[config.mk]
export PLATFORM = ihp-sg13g2
export DESIGN_NAME = sprite_rom_arbiter_flat
export DESIGN_NICKNAME = d
export VERILOG_FILES = /design/src/rtl/sprite_rom_arbiter_if.sv /design/src/rtl/sprite_rom_arbiter.sv /design/src/flat_wrapper.sv
export SDC_FILE = /design/constraint.sdc
export NUM_CORES = 1
export LEC_CHECK = 0
export BUFFER_PORTS_ARGS = -buffer_cell sg13g2_buf_2
export CAP_MARGIN = 10
export CORE_MARGIN = 18
export CORE_UTILIZATION = 48
export CTS_CLUSTER_SIZE = 7
export DETAILED_ROUTE_END_ITERATION = 10
export PLACE_DENSITY = 0.88
export REMOVE_ABC_BUFFERS = 1
export SLEW_MARGIN = 15
export SYNTH_ARGS = -nofsm -noshare
export SYNTH_HDL_FRONTEND = slang
export SYNTH_SLANG_ARGS = --single-unit
[constraint.sdc]
create_clock -name Clk -period 4.6 [get_ports Clk]
set_input_delay 0.92 -clock Clk [delete_from_list [all_inputs] [get_ports Clk]]
set_output_delay 0.92 -clock Clk [all_outputs]
set_load 0.005 [all_outputs]
[src/rtl/sprite_rom_arbiter_if.sv]
// Client-side bus of sprite_rom_arbiter: per-requester request/address,
// one-hot grant, and the shared registered read return.
interface sprite_rom_arbiter_if #(
  parameter int N_REQ  = 4,
  parameter int ADDR_W = 19,
  parameter int DATA_W = 3
);
  logic [N_REQ-1:0]        req;
  logic [N_REQ*ADDR_W-1:0] addr;
  logic [N_REQ-1:0]        gnt;
  logic [DATA_W-1:0]       rd_data;
  logic [N_REQ-1:0]        rd_valid;
  logic                    busy;

  modport master (output req, addr, input gnt, rd_data, rd_valid, busy);
  modport slave  (input req, addr, output gnt, rd_data, rd_valid, busy);
endinterface

[src/rtl/sprite_rom_arbiter.sv]
// Round-robin arbiter sharing one async-read sprite ROM between N_REQ clients.
// Define SPRITE_ARB_FIXED_PRIO_EN for fixed lowest-index-first priority.
module sprite_rom_arbiter #(
  parameter int N_REQ  = 4,
  parameter int ADDR_W = 19,
  parameter int DATA_W = 3,
  parameter int DEPTH  = 2496
) (
  input  logic                 Clk,
  input  logic                 Reset,
  sprite_rom_arbiter_if.slave  bus,
  output logic [ADDR_W-1:0]    rom_addr,
  input  logic [DATA_W-1:0]    rom_data
);
  localparam int                PTR_W   = $clog2(N_REQ);
  localparam logic [PTR_W:0]    N_REQ_P = (PTR_W+1)'(N_REQ);
  localparam logic [ADDR_W-1:0] DEPTH_A = ADDR_W'(DEPTH);

  logic [N_REQ-1:0]  gnt_q;
  logic [N_REQ-1:0]  rd_valid_q;
  logic [N_REQ-1:0]  elig;
  logic [N_REQ-1:0]  win_onehot;
  logic [PTR_W-1:0]  rr_ptr;
  logic [PTR_W-1:0]  win_idx;
  logic              win_found;
  logic [ADDR_W-1:0] win_addr;
  logic [DATA_W-1:0] rd_data_q;
  logic              oob_q;

  // A requester granted this cycle still shows its old address; skip it.
  assign elig = bus.req & ~gnt_q;

  always_comb begin
    logic [PTR_W:0] idx;
    win_found = 1'b0;
    win_idx   = '0;
    idx       = '0;
    for (int k = 0; k < N_REQ; k++) begin
      idx = {1'b0, rr_ptr} + (PTR_W+1)'(k);
      if (idx >= N_REQ_P) idx = idx - N_REQ_P;
      if (!win_found && elig[idx[PTR_W-1:0]]) begin
        win_found = 1'b1;
        win_idx   = idx[PTR_W-1:0];
      end
    end
  end

  assign win_addr   = bus.addr[win_idx*ADDR_W +: ADDR_W];
  assign win_onehot = N_REQ'(1) << win_idx;

`ifdef SPRITE_ARB_FIXED_PRIO_EN
  assign rr_ptr = '0;
`else
  always_ff @(posedge Clk) begin
    if (Reset)
      rr_ptr <= '0;
    else if (win_found)
      rr_ptr <= (win_idx == PTR_W'(N_REQ-1)) ? '0 : win_idx + 1'b1;
  end
`endif

  always_ff @(posedge Clk) begin
    if (Reset) begin
      gnt_q      <= '0;
      rom_addr   <= '0;
      oob_q      <= 1'b0;
      rd_valid_q <= '0;
      rd_data_q  <= '0;
    end else begin
      rd_valid_q <= gnt_q;
      // Out-of-range reads return transparent index 0.
      rd_data_q  <= oob_q ? '0 : rom_data;
      if (win_found) begin
        gnt_q <= win_onehot;
        if (win_addr < DEPTH_A) begin
          rom_addr <= win_addr;
          oob_q    <= 1'b0;
        end else begin
          rom_addr <= '0;
          oob_q    <= 1'b1;
        end
      end else begin
        gnt_q <= '0;
      end
    end
  end

  assign bus.gnt      = gnt_q;
  assign bus.rd_valid = rd_valid_q;
  assign bus.rd_data  = rd_data_q;
  assign bus.busy     = (|gnt_q) | (|rd_valid_q);
endmodule

[src/flat_wrapper.sv]
// flat-port wrapper written by rule: the top's interface ports become plain ports
module sprite_rom_arbiter_flat 
#(
  parameter int N_REQ  = 4,
  parameter int ADDR_W = 19,
  parameter int DATA_W = 3,
  parameter int DEPTH  = 2496
)
  (Clk, Reset, rom_addr, rom_data, bus_req, bus_addr, bus_gnt, bus_rd_data, bus_rd_valid, bus_busy);
  sprite_rom_arbiter_if #(.N_REQ(N_REQ), .ADDR_W(ADDR_W), .DATA_W(DATA_W)) bus_i ();
  input  logic Clk;
  input  logic Reset;
  output logic [ADDR_W-1:0] rom_addr;
  input  logic [DATA_W-1:0] rom_data;
  input wire logic [$bits(bus_i.req)-1:0] bus_req;
  input wire logic [$bits(bus_i.addr)-1:0] bus_addr;
  output wire logic [$bits(bus_i.gnt)-1:0] bus_gnt;
  output wire logic [$bits(bus_i.rd_data)-1:0] bus_rd_data;
  output wire logic [$bits(bus_i.rd_valid)-1:0] bus_rd_valid;
  output wire logic [$bits(bus_i.busy)-1:0] bus_busy;
  assign bus_i.req = bus_req;
  assign bus_i.addr = bus_addr;
  assign bus_gnt = bus_i.gnt;
  assign bus_rd_data = bus_i.rd_data;
  assign bus_rd_valid = bus_i.rd_valid;
  assign bus_busy = bus_i.busy;
  sprite_rom_arbiter #(.N_REQ(N_REQ), .ADDR_W(ADDR_W), .DATA_W(DATA_W), .DEPTH(DEPTH)) u_core (.Clk(Clk), .Reset(Reset), .bus(bus_i), .rom_addr(rom_addr), .rom_data(rom_data));
endmodule
==> Word-level counts from Yosys, hierarchy flattened <==
Cells that the tools add are included.
{ "totals": {"regBits": 33, "latch_bits": 0, "mem_bits_rw": 0, "mem_bits_ro": 0, "inputBits": 85, "word_cells": 64, "memories": 0} }
{ "op_classes": {"add_sub_neg": 8, "n_mul": 1, "n_div": 0, "magnitude_cmp": 9, "eq_ne": 1, "n_shift": 2, "muxes": 23, "bitwise": 4, "n_reduce_logical": 10} }
{ "op_table": {"columns": ["cell", "count"], "rows": [
  ["76-bit by 8-bit variable part select with 19-bit output", 1],
  ["19-bit by 12-bit < comparator with 1-bit output (second input constant)", 1],
  ["19-bit two-way mux", 1],
  ["2-bit two-way mux", 9],
  ["2-bit by 3-bit < comparator with 1-bit output (second input constant)", 4],
  ["3-bit greater-or-equal comparator (second input constant)", 3],
  ["1-bit two-way mux", 9],
  ["1-bit binary-select mux with 2-bit select", 4],
  ["4-bit OR reduction", 2],
  ["2-bit by 1-bit subtractor with 2-bit output (second input constant)", 4],
  ["2-bit by 5-bit multiplier with 7-bit output (second input constant)", 1],
  ["2-bit by 2-bit adder with 3-bit output (second input constant)", 2],
  ["4-bit AND", 1],
  ["4-bit NOT", 1],
  ["2-bit OR reduction", 2],
  ["1-bit by 2-bit << shifter with 4-bit output (first input constant)", 1],
  ["2-bit by 1-bit adder with 3-bit output (second input constant)", 1],
  ["2-bit by 3-bit greater-or-equal comparator with 1-bit output (second input constant)", 1],
  ["1-bit logical AND", 3],
  ["1-bit logical NOT", 3],
  ["2-bit by 1-bit adder with 2-bit output (second input constant)", 1],
  ["2-bit == test (second input constant)", 1],
  ["1-bit NOT", 1],
  ["1-bit OR", 1]
]} }

==> Depth between registers and ports, before layout <==
Gate-level depths: netlist of the first run.
{ "depth": {"ltp_word": 18, "depth_mapped": 9, "ltp_nobuf": 8} }

==> Worst setup path after synthesis of the first run <==
Ideal clock, no wire load.
{ "synth_path": {"path_kind": "input-to-reg", "startpoint": "input port bus_req[0]", "endpoint": "register u_core.rom_addr[11]", "setup_time_ns": 0.117, "t_arrival_ns": 2.088, "t_required_ns": 4.483, "slack_ns": 2.395, "path_stages": 9, "n_path_buf": 1, "path_cell_list": "nor2b_2 a22oi_1 a22oi_1 buf_4 mux2_1 mux2_1 or3_2 a21oi_2 a21o_1"} }
{ "synth_via": {"elab_chain_cells": 17} }
{ "synth_rtl": {"columns": ["element", "line_no", "rtl"], "rows": [
  ["start: declaration", "flat_wrapper.sv:15", "input wire logic [$bits(bus_i.req)-1:0] bus_req;"],
  ["4-bit AND *", "sprite_rom_arbiter.sv:31", "assign elig = bus.req & ~gnt_q;"],
  ["1-bit binary-select mux with 2-bit select", "sprite_rom_arbiter.sv:41", "if (!win_found && elig[idx[PTR_W-1:0]]) begin"],
  ["1-bit two-way mux (not written as such)", "sprite_rom_arbiter.sv:41", null],
  ["1-bit two-way mux", "sprite_rom_arbiter.sv:41", null],
  ["1-bit logical NOT", "sprite_rom_arbiter.sv:41", null],
  ["1-bit logical AND", "sprite_rom_arbiter.sv:41", null],
  ["1-bit two-way mux", "sprite_rom_arbiter.sv:41", null],
  ["1-bit logical NOT", "sprite_rom_arbiter.sv:41", null],
  ["1-bit logical AND", "sprite_rom_arbiter.sv:41", null],
  ["1-bit two-way mux", "sprite_rom_arbiter.sv:41", null],
  ["1-bit logical NOT", "sprite_rom_arbiter.sv:41", null],
  ["1-bit logical AND", "sprite_rom_arbiter.sv:41", null],
  ["2-bit two-way mux", "sprite_rom_arbiter.sv:41", null],
  ["2-bit by 5-bit multiplier with 7-bit output", "sprite_rom_arbiter.sv:48", "assign win_addr = bus.addr[win_idx*ADDR_W +: ADDR_W];"],
  ["76-bit by 8-bit variable part select with 19-bit output", "sprite_rom_arbiter.sv:48", null],
  ["19-bit by 12-bit < comparator with 1-bit output", "sprite_rom_arbiter.sv:75", "if (win_addr < DEPTH_A) begin"],
  ["19-bit two-way mux", "sprite_rom_arbiter.sv:75", null],
  ["end signal: assignment", "sprite_rom_arbiter.sv:76", "rom_addr <= win_addr;"],
  ["end: declaration", "sprite_rom_arbiter.sv:12", "output logic [ADDR_W-1:0] rom_addr,"]
]} }
Mark *: on every way between the ends. The rest lies on a longest branch, timed or not. The select of a mux whose other input is x is not followed.
A chain may end at the register's enable or synchronous reset.

==> Worst setup path in the final report of the first run <==
{ "layout_path": {"startpoint": "input port bus_req[0]", "endpoint": "register u_core.rom_addr[6]"} }
Same word-level chain as after synthesis.

==> results.md, run 1 <==
- Outcome: finished, final reports clean
- CP endpoint kind: register
- Maximum clock skew at final layout: 2.82 ps
- Number of buffers created by CTS: 5
- Crit-path max FO: 8
- Post-Synthesis Cell Area: 2960 um2
- Post-cts hold buffer count: 0
- Total power: 0.723 mW
- Final max-slew violation count: 0
- Worst Hold Path EP: u_core.rom_addr[7]
- Chip Height: 114 um
- Worst relative slew slack: 85.5%
- Top cell by count, worst path: sg13g2_buf_1
- Area overhead of the layout relative to synthesis: 41.6%
- R2R Path End: u_core.rom_addr[6]
- Total number of yosys warnings: 1
- Number of nets in the layout: 394
- Drt pass-1 iters: 4
- Starting DRT DRC Count: 124
- Number of gates resized after cts: 0
- Number of cells produced by synthesis: 169
- Share of Yosys cell area claimed by the top area cell type: 43.1%
- Post-Route Setup TNS: 0 ps
- Biggest cell delay along the critical path: 310 ps
- Synthesis-stage register bit count: 26
- Required time at the worst-slack endpoint: 4680 ps
- Post-CTS Repair Setup Buffers: 0
- Max stage delay cell, worst path: sg13g2_mux4_1
- Sinks on the clock net: 26
- Transition time at the pin with the least slew margin: 363 ps
- P per Cell Area: 173 nW/um2
- Cells along the critical path: buf_2 > nor2b_2 > a22oi_1 > o21ai_1 > buf_1 > buf_1 > buf_1 > mux4_1 > nor4_1 > or3_2 > a21oi_2 > a21o_1
- Share of post-route cells with drive strength above 1: 38.2%
- Setup slack of the worst register-to-register path: 2300 ps
- Weighted congestion reported at the end of routability-driven placement: 0.605
- Critical R2R Launch: u_core.rr_ptr[1]
- Via-per-instance ratio: 5.15
- Shortest period the worst path allows: 2830 ps
- Avg WL per Cell: 24.5 um
- Metal4 wire length: 166 um
- Hold Violations, Final: 0
- Via count: 1590
- Sum of net half-perimeters after detailed placement: 6.64 mm
- Input/output buffers: 108
- Root buffer selected by CTS: sg13g2_buf_4
- First-pass GRT wire length: 11.3 mm
- Number of I/O pins: 116
- Effective utilization at floorplan: 50.3%
- Largest net degree at the start of global routing: 9
- Unrepaired setup endpoints after global routing: false
- CP startpoint kind: input port
- Vias in the first global route: 1708
- Peak VDD IR: 0.00170 V
- Synth unique cells: 29
- Final setup violation count: 0
- Type of the setup path with the least slack: input port to register
- Post-detailed-route count of antenna-violating nets: 0
- Core area: 5880 um2
- Clock latency on the worst-skew pair: 190 ps
- Reg clk slew, reported paths: 50 ps
- Maximum root-to-sink buffer count: 2
- Top layer used by detailed routing: Metal4
- Worst reg2reg path depth: 11
- Launch point of the worst hold path: u_core.rom_addr[7]
- GR Overflow Total: 0
- Total Routed Length: 7.58 mm
- Metal3 routed wirelength: 3.17 mm
- Post-Synthesis Mean Instance Area: 17.5 um2
- Maximum level of the CTS H-tree: 2
- Max-cap viol count: 0
- Worst min-delay path category: register to register
- Kind of cell with the highest combined delay on the critical path: buffers and inverters
- Total DRC errors in the routed layout: 0
- LEAKAGE: 131 nW
- Antenna diode count: 0
- Most frequently used flop master after synthesis: sg13g2_dfrbpq_1
- Depth of the worst hold-timing path: 2
- CTS tree: done
- Top post-synthesis cells by area: sg13g2_dfrbpq_1 (43%), sg13g2_mux4_1 (12%), sg13g2_mux2_1 (6.1%)
- Fmax: 353 MHz
- Horizontal die dimension: 114 um
- Period utilisation layout: 61.5%
- Leading area contributor after synthesis: sg13g2_dfrbpq_1
- Total die area: 13100 um2
- Overall Global Routing Usage: 7.93%
- Pins over their fanout limit: 0
- # Taps: 0
- Count of standard-cell rows: 20
- Number of antenna violations at the first check in global routing: 0
- Arr. time, crit path: 2910 ps
- CP Buf/Inv Count: 4
- Critical path launch point: bus_req[0]
- Post-synthesis sequential area ratio: 43.1%
- Wire length on Metal2: 4.24 mm
-- per-layer routing --
metal / global-route usage [%] / vias to the layer above
Metal5: 0 / -
Metal4: 0.334 / 0
Metal3: 12.0 / 30
Metal2: 20.4 / 692
Metal1: - / 868
-- placed cells by master (no fill, tap or decap), types with 2 or more instances in the layout --
cell / Yosys / routed
sg13g2_buf_2: 1 / 108
sg13g2_dfrbpq_1: 26 / 26
sg13g2_tiehi: 1 / 26
sg13g2_inv_1: 13 / 15
sg13g2_and2_1: 14 / 14
sg13g2_a21o_1: 12 / 12
sg13g2_nand2_1: 11 / 11
sg13g2_mux2_1: 10 / 10
sg13g2_nor2_1: 10 / 10
sg13g2_mux4_1: 9 / 9
sg13g2_nor4_1: 7 / 7
sg13g2_nor2b_1: 7 / 7
sg13g2_tielo: 1 / 7
sg13g2_buf_1: 10 / 7
sg13g2_a22oi_1: 5 / 5
sg13g2_a221oi_1: 5 / 5
sg13g2_nor3_1: 5 / 5
sg13g2_buf_4: 2 / 5
sg13g2_nand2b_1: 4 / 4
sg13g2_o21ai_1: 4 / 4
sg13g2_a21oi_1: 3 / 3
sg13g2_nor2b_2: 2 / 2
-- through the flow --
stage	util, %	cells	hold slack [ps]	cell area [um2]	worst slack (ps)
detailed placement	69.8	302	277	4100	1600
CTS	71.2	309	291	4180	1800
global placement	69.8	302	276	4100	1680
global route	71.2	309	304	4180	1600
finish	71.2	309	290	4180	1770
floorplan	-	187	270	3070	1550
-- kinds of logic (layout without fill, tap and decap cells) --
family	Yosys count	count (layout)	share of synthesized area (%)
AO/OA/AOI/OAI	30	30	12.1
XOR/XNOR	1	1	0.491
buffers and inverters	26	135	6.14
flip-flops	26	26	43.1
multiplexers	19	19	17.7
other	2	33	0.491
AND/OR/NAND/NOR	65	65	20.0
-- worst register-to-register path: cells and delay by family, from the launching register on --
| kind | cells | stage delay (ps) |
|---|---|---|
| and+or+nand+nor | 4 | 530 |
| buffers and inverters | 3 | 760 |
| AOI/OAI and AO/OA | 3 | 360 |
| muxes | 1 | 310 |
| DFF | 1 | 240 |
-- worst max-delay path by stage --
stage | cells past startpoint | slack, ps | endpoint
after floorplan | 8 | 1550 | u_core.rom_addr[11]
after global placement | 12 | 1680 | u_core.rom_addr[6]
after detailed placement | 12 | 1600 | u_core.rom_addr[11]
after CTS | 12 | 1800 | u_core.rom_addr[6]
after global routing | 12 | 1600 | u_core.rom_addr[6]
final | 12 | 1770 | u_core.rom_addr[6]
-- cells in the mapped netlist (all sizes together), types with 5 or more instances --
| cell type | number |
|---|---|
| a21o | 12 |
| a221oi | 5 |
| a22oi | 5 |
| and2 | 14 |
| buf | 13 |
| dfrbpq | 26 |
| inv | 13 |
| mux2 | 10 |
| mux4 | 9 |
| nand2 | 11 |
| nand2b | 5 |
| nor2 | 10 |
| nor2b | 9 |
| nor3 | 5 |
| nor4 | 7 |
-- power by group --
| part | internal, mW | switching (mW) | total, mW |
|---|---|---|---|
| Sequential | 0.335 | 0.0123 | 0.347 |
| Clock | 0.0415 | 0.0471 | 0.0887 |
| Combinational | 0.167 | 0.120 | 0.288 |
-- sequential cells by signal (all words and copies together), names as in the netlist --
register	flops
u_core.rr_ptr	2
u_core.bus.gnt	4
u_core.bus.rd_data	3
u_core.bus.rd_valid	4
u_core.rom_addr	12
u_core.oob_q	1
-- final cells by class --
class | count | area (um2)
Fill cell | 297 | 1690
Multi-Input combinational cell | 115 | 1490
Sequential cell | 26 | 1270
Timing Repair Buffer | 115 | 1030
Tie cell | 33 | 240
Clock buffer | 5 | 72.6
Inverter | 13 | 70.8
Clock inverter | 2 | 10.9
No activity file was read; power rests on OpenSTA's default activity.
==> inputs of run 2 (changes only) <==
- CORE_UTILIZATION: 48 -> 40
- PLACE_DENSITY: 0.88 -> 0.78
- clock period: 4.6 -> 2.6 ns (I/O delays scaled with it)
==> results.md, run 2 (same netlist as run 1, synthesis figures left out) <==
- Outcome: finished, final reports clean
- Overall Global Routing Usage: 6.87%
- Worst Hold Path EP: u_core.rom_addr[8]
- Pins over their fanout limit: 0
- Period utilisation layout: 78.2%
- Total die area: 14900 um2
- Post-layout util: 59.2%
- Worst relative slew slack: 88.5%
- Max-cap viol count: 0
- Antenna diode count: 0
- Biggest cell delay along the critical path: 270 ps
- Count of standard-cell rows: 22
- CP endpoint kind: register
- Metal4 wire length: 104 um
- Vias in the first global route: 1688
- Depth of the worst hold-timing path: 2
- Final setup violation count: 0
- R2R Path End: u_core.rom_addr[5]
- Total power: 1.29 mW
- Maximum clock skew at final layout: 4.59 ps
- Via count: 1553
- Transition time at the pin with the least slew margin: 288 ps
- Total Routed Length: 7.49 mm
- Starting DRT DRC Count: 81
- Avg WL per Cell: 24.0 um
- CP startpoint kind: input port
- Maximum root-to-sink buffer count: 2
- Drt pass-1 iters: 4
- Unrepaired setup endpoints after global routing: false
- CTS tree: done
- Chip Height: 122 um
- First-pass GRT wire length: 11.2 mm
- Final max-slew violation count: 0
- Worst min-delay path category: register to register
- Post-CTS Repair Setup Buffers: 0
- Launch point of the worst hold path: u_core.rom_addr[8]
- LEAKAGE: 205 nW
- Reg clk slew, reported paths: 50 ps
- GR Overflow Total: 0
- Most common cell after layout, fill and taps aside: sg13g2_buf_2
- Share of post-route cells with drive strength above 1: 37.8%
- Setup slack of the worst register-to-register path: 680 ps
- Maximum level of the CTS H-tree: 2
- Most frequent cells in the layout: sg13g2_buf_2 (108), sg13g2_dfrbpq_1 (26), sg13g2_tiehi (26)
- Type of the setup path with the least slack: input port to register
- Arr. time, crit path: 2110 ps
- Number of gates resized after cts: 0
- Max stage delay cell, worst path: sg13g2_mux4_1
- Weighted congestion reported at the end of routability-driven placement: 0.606
- Post-detailed-route count of antenna-violating nets: 0
- Core area: 7110 um2
- P per Cell Area: 306 nW/um2
- Wire length on Metal2: 4.07 mm
- # Taps: 0
- Number of buffers created by CTS: 5
- Cells along the critical path: buf_2 > nand3b_1 > and3_1 > o21ai_1 > buf_1 > buf_1 > mux4_1 > nand2b_1 > a21oi_2 > a21o_1
- Peak VDD IR: 0.00184 V
- Input/output buffers: 108
- Sinks on the clock net: 26
- Largest net degree at the start of global routing: 9
- Shortest period the worst path allows: 2030 ps
- Number of I/O pins: 116
- Sum of net half-perimeters after detailed placement: 6.61 mm
- Hold Violations, Final: 0
- Filler Cell Count: 399
- Total DRC errors in the routed layout: 0
- Largest reg by FF count: u_core.rom_addr
- Area overhead of the layout relative to synthesis: 42.3%
- Horizontal die dimension: 122 um
- Root buffer selected by CTS: sg13g2_buf_4
- Critical R2R Launch: u_core.bus.gnt[1]
- Number of nets in the layout: 397
- Via-per-instance ratio: 4.98
- Metal3 routed wirelength: 3.32 mm
- Setup slack after layout: 568 ps
- Number of antenna violations at the first check in global routing: 0
- DP Worst Slack: 361 ps
- Top cell by count, worst path: sg13g2_buf_1
- Clock latency on the worst-skew pair: 190 ps
- Post-cts hold buffer count: 0
- Crit-path max FO: 8
- Largest register FFs: 12
- Fmax: 492 MHz
- Worst reg2reg path depth: 9
- Effective utilization at floorplan: 41.6%
- Required time at the worst-slack endpoint: 2680 ps
[run 2: metrics by stage]
stage	cells	setup TNS, ps	hold WS [ps]	cell area [um2]
3_3_place_gp	305	0	276	4120
3_5_place_dp	305	0	277	4120
2_1_floorplan	187	-374	270	3070
5_1_grt	312	0	303	4210
4_1_cts	312	0	291	4210
6_report	312	0	289	4210
[run 2: worst max path at each step]
stage	start	to	slack (ps)	depth (start not counted)
after floorplan	bus_req[0]	u_core.rom_addr[11]	-50	8
after detailed placement	bus_req[0]	u_core.rom_addr[6]	360	10
after global placement	bus_req[0]	u_core.rom_addr[1]	380	10
after global routing	bus_req[0]	u_core.rom_addr[5]	440	10
final	bus_req[0]	u_core.rom_addr[5]	570	10
after CTS	bus_req[0]	u_core.rom_addr[6]	560	10
[run 2: layer usage]
metal   vias up  share of wire, %  track usage, %
Metal5        -                 0               0
Metal4        0               1.4               0
Metal3       22                44            11.1
Metal2      658                54            17.1
Metal1      873                 -               -
[run 2: area by class of cell]
class / instances / area [um2] / area share (%)
flip-flops and latches: 26 / 1270 / 30.3
multi-input cells: 115 / 1490 / 35.3
repair buffers: 118 / 1050 / 25.0
clock buffers: 5 / 72.6 / 1.73
inverters: 13 / 70.8 / 1.68
clock inverters: 2 / 10.9 / 0.259
tie cells: 33 / 240 / 5.69
[run 2: power breakdown]
| part | internal, mW | switching [mW] |
|---|---|---|
| sequential | 0.592 | 0.0212 |
| combinational | 0.300 | 0.215 |
| clock | 0.0734 | 0.0837 |
| total | 0.966 | 0.319 |
[run 2: worst max-delay path: cells and delay by family]
kind	cells	cell delay, ps
compound gates	3	500
mux	1	270
buf+inv	3	490
simple gates	3	340
==> inputs of run 3 (changes only) <==
- ABC_AREA: unset -> 1
- CORE_UTILIZATION: 40 -> 46
- PLACE_DENSITY: 0.78 -> 0.82
- clock period: 2.6 -> 1.9 ns (I/O delays scaled with it)
==> results.md, run 3 <==
- Outcome: finished, final reports clean
- Count of standard-cell rows: 21
- Final max-slew violation count: 0
- Post-Synthesis Cell Area: 3220 um2
- Worst min-delay path category: register to register
- Synthesis-stage register bit count: 26
- Shortest period the worst path allows: 1820 ps
- Most used routing layer: Metal2
- Top post-synthesis cells by area: sg13g2_dfrbpq_1 (40%), sg13g2_nand2_1 (9.7%), sg13g2_nand3_1 (7.0%)
- Post-layout util: 70.8%
- Arr. time, crit path: 1880 ps
- Compound-gate portion of the synthesized area: 10.9%
- Total DRC errors in the routed layout: 0
- Chip Height: 120 um
- First-pass GRT wire length: 13.5 mm
- Area overhead of the layout relative to synthesis: 44.7%
- Pins over their fanout limit: 0
- Via count: 2048
- P per Cell Area: 663 nW/um2
- Unrepaired setup endpoints after global routing: true
- Starting DRT DRC Count: 88
- Avg WL per Cell: 22.2 um
- Simple logic cell fraction of the synthesized area: 40.1%
- Root buffer selected by CTS: sg13g2_buf_4
- Peak VDD IR: 0.0170 V
- Post-detailed-route count of antenna-violating nets: 0
- Effective utilization at floorplan: 48.9%
- Required time at the worst-slack endpoint: 1960 ps
- Max-cap viol count: 0
- Metal4 Resource Use GR: 0.0665%
- GR Overflow Total: 0
- Weighted congestion reported at the end of routability-driven placement: 0.608
- Metal2 Resource Use GR: 21.7%
- Share of post-route cells with drive strength above 1: 38.3%
- Total die area: 14300 um2
- Most common cell after layout, fill and taps aside: sg13g2_buf_2
- Number of I/O pins: 116
- Drt pass-1 iters: 4
- Hold Violations, Final: 0
- Crit-path max FO: 8
- Input/output buffers: 108
- Number of cells produced by synthesis: 238
- # Taps: 0
- Type of the setup path with the least slack: register to register
- Total power: 3.09 mW
- Number of standard cells in the final layout excluding fillers: 400
- Sum of net half-perimeters after detailed placement: 7.62 mm
- Total Routed Length: 8.89 mm
- Maximum clock skew at final layout: 7.52 ps
- Filler Cell Count: 333
- Fraction of Metal3 tracks used by global routing: 13.3%
- LEAKAGE: 148 nW
- Total number of yosys warnings: 1
- Maximum root-to-sink buffer count: 2
- Cell total after placement: 387
- Post-Synthesis Mean Instance Area: 13.5 um2
- Period utilisation layout: 96.0%
- Most repeated cell in the gate-level netlist after synthesis: sg13g2_nand2_1
- Largest net degree at the start of global routing: 9
- CTS tree: done
- Leading area contributor after synthesis: sg13g2_dfrbpq_1
- Core area: 6590 um2
- Fmax: 549 MHz
- Most frequently used flop master after synthesis: sg13g2_dfrbpq_1
- CP endpoint kind: register
- Reg clk slew, reported paths: 50 ps
- Share of Yosys cell area claimed by the top area cell type: 39.5%
- Overall Global Routing Usage: 8.52%
- Clock latency on the worst-skew pair: 190 ps
- Via-per-instance ratio: 5.12
- Synth unique cells: 27
- Sinks on the clock net: 26
- Maximum level of the CTS H-tree: 2
- Commonest cells post-synth: sg13g2_nand2_1 (43), sg13g2_dfrbpq_1 (26), sg13g2_nand3_1 (25)
- Largest register FFs: 12
- Worst hold slack after final layout: 301 ps
- Largest family of logic cells by synthesized area: simple AND/OR/NAND/NOR gates
- Number of buffers created by CTS: 5
- Horizontal die dimension: 120 um
- Transition time at the pin with the least slew margin: 207 ps
- Post-Route Setup TNS: 0 ps
- Post-cts hold buffer count: 0
- Most frequent cells in the layout: sg13g2_buf_2 (110), sg13g2_nand2_1 (39), sg13g2_buf_1 (27)
- Worst relative slew slack: 91.7%
- Antenna diode count: 0
- Largest reg by FF count: u_core.rom_addr
- Post-synthesis sequential area ratio: 39.5%
- Parity-gate share of the synthesized area counting xor and xnor cells: 0.450%
- CP startpoint kind: register
- Number of antenna violations at the first check in global routing: 0
- Vias in the first global route: 2066
- Portion of netlist area occupied by mux cells: 0%
- Final setup violation count: 0
- Number of nets in the layout: 485
## run 3: area by class of cell
class / instances / area (um2) / share of cell area (%)
timing repair buffer: 140 / 1260 / 27.1
multi-input combinational: 177 / 1700 / 36.4
tie: 33 / 240 / 5.13
clock buffer: 5 / 72.6 / 1.56
sequential: 26 / 1280 / 27.4
clock inverter: 2 / 10.9 / 0.233
inverter: 17 / 102 / 2.18
## run 3: what timing repair did
item	in CTS	in global routing
setup endpoints to repair	6	13
resized for setup	0	16
setup buffers	1	5
pin swaps	1	7
## run 3: final timing paths
path,endpoint,startpoint,cells past startpoint,slack [ps]
max,u_core.rom_addr[9],u_core.rr_ptr[0],16,80
max reg2reg,u_core.rom_addr[9],u_core.rr_ptr[0],16,80
min,u_core.bus.rd_data[0],u_core.oob_q,1,300
min reg2reg,u_core.bus.rd_data[0],u_core.oob_q,1,300
## run 3: logic make-up after synthesis
logic type      count (synthesis)
buf+inv                        33
simple gates                  141
flops                          26
xor+xnor                        1
compound gates                 35
other cells                     2
## run 3: per-stage QoR
step                cell area, um2  worst slack, ps
floorplan                     3270             10.9
global placement              4460            -11.1
detailed placement            4460            -65.8
CTS                           4550             2.74
global route                  4660             -111
finish                        4660             76.9
## run 3: where the power goes
group	internal (mW)	total, mW	switching (mW)
registers	0.889	0.943	0.0545
clock network	0.101	0.217	0.116
logic	0.801	1.93	1.13
## run 3: metal layers
layer / wire (um) / vias up
Metal1: - / 1113
Metal2: 4620 / 874
Metal3: 3880 / 61
Metal4: 392 / 0
Metal5: 0 / -
## run 3: critical path, stage by stage, from the launching register on
cell	delay [ps]
sg13g2_dfrbpq_2	260
sg13g2_xnor2_1	150
sg13g2_inv_1	70
sg13g2_nand3_1	50
sg13g2_nand2_2	80
sg13g2_nand2_1	50
sg13g2_nand3_1	120
sg13g2_nand2_2	130
sg13g2_nand2_2	140
sg13g2_o21ai_1	140
sg13g2_nor2b_2	60
sg13g2_nor2_2	60
sg13g2_nand2_2	50
sg13g2_nand2_2	30
sg13g2_nand2_2	100
sg13g2_buf_8	110
sg13g2_nor3_2	70
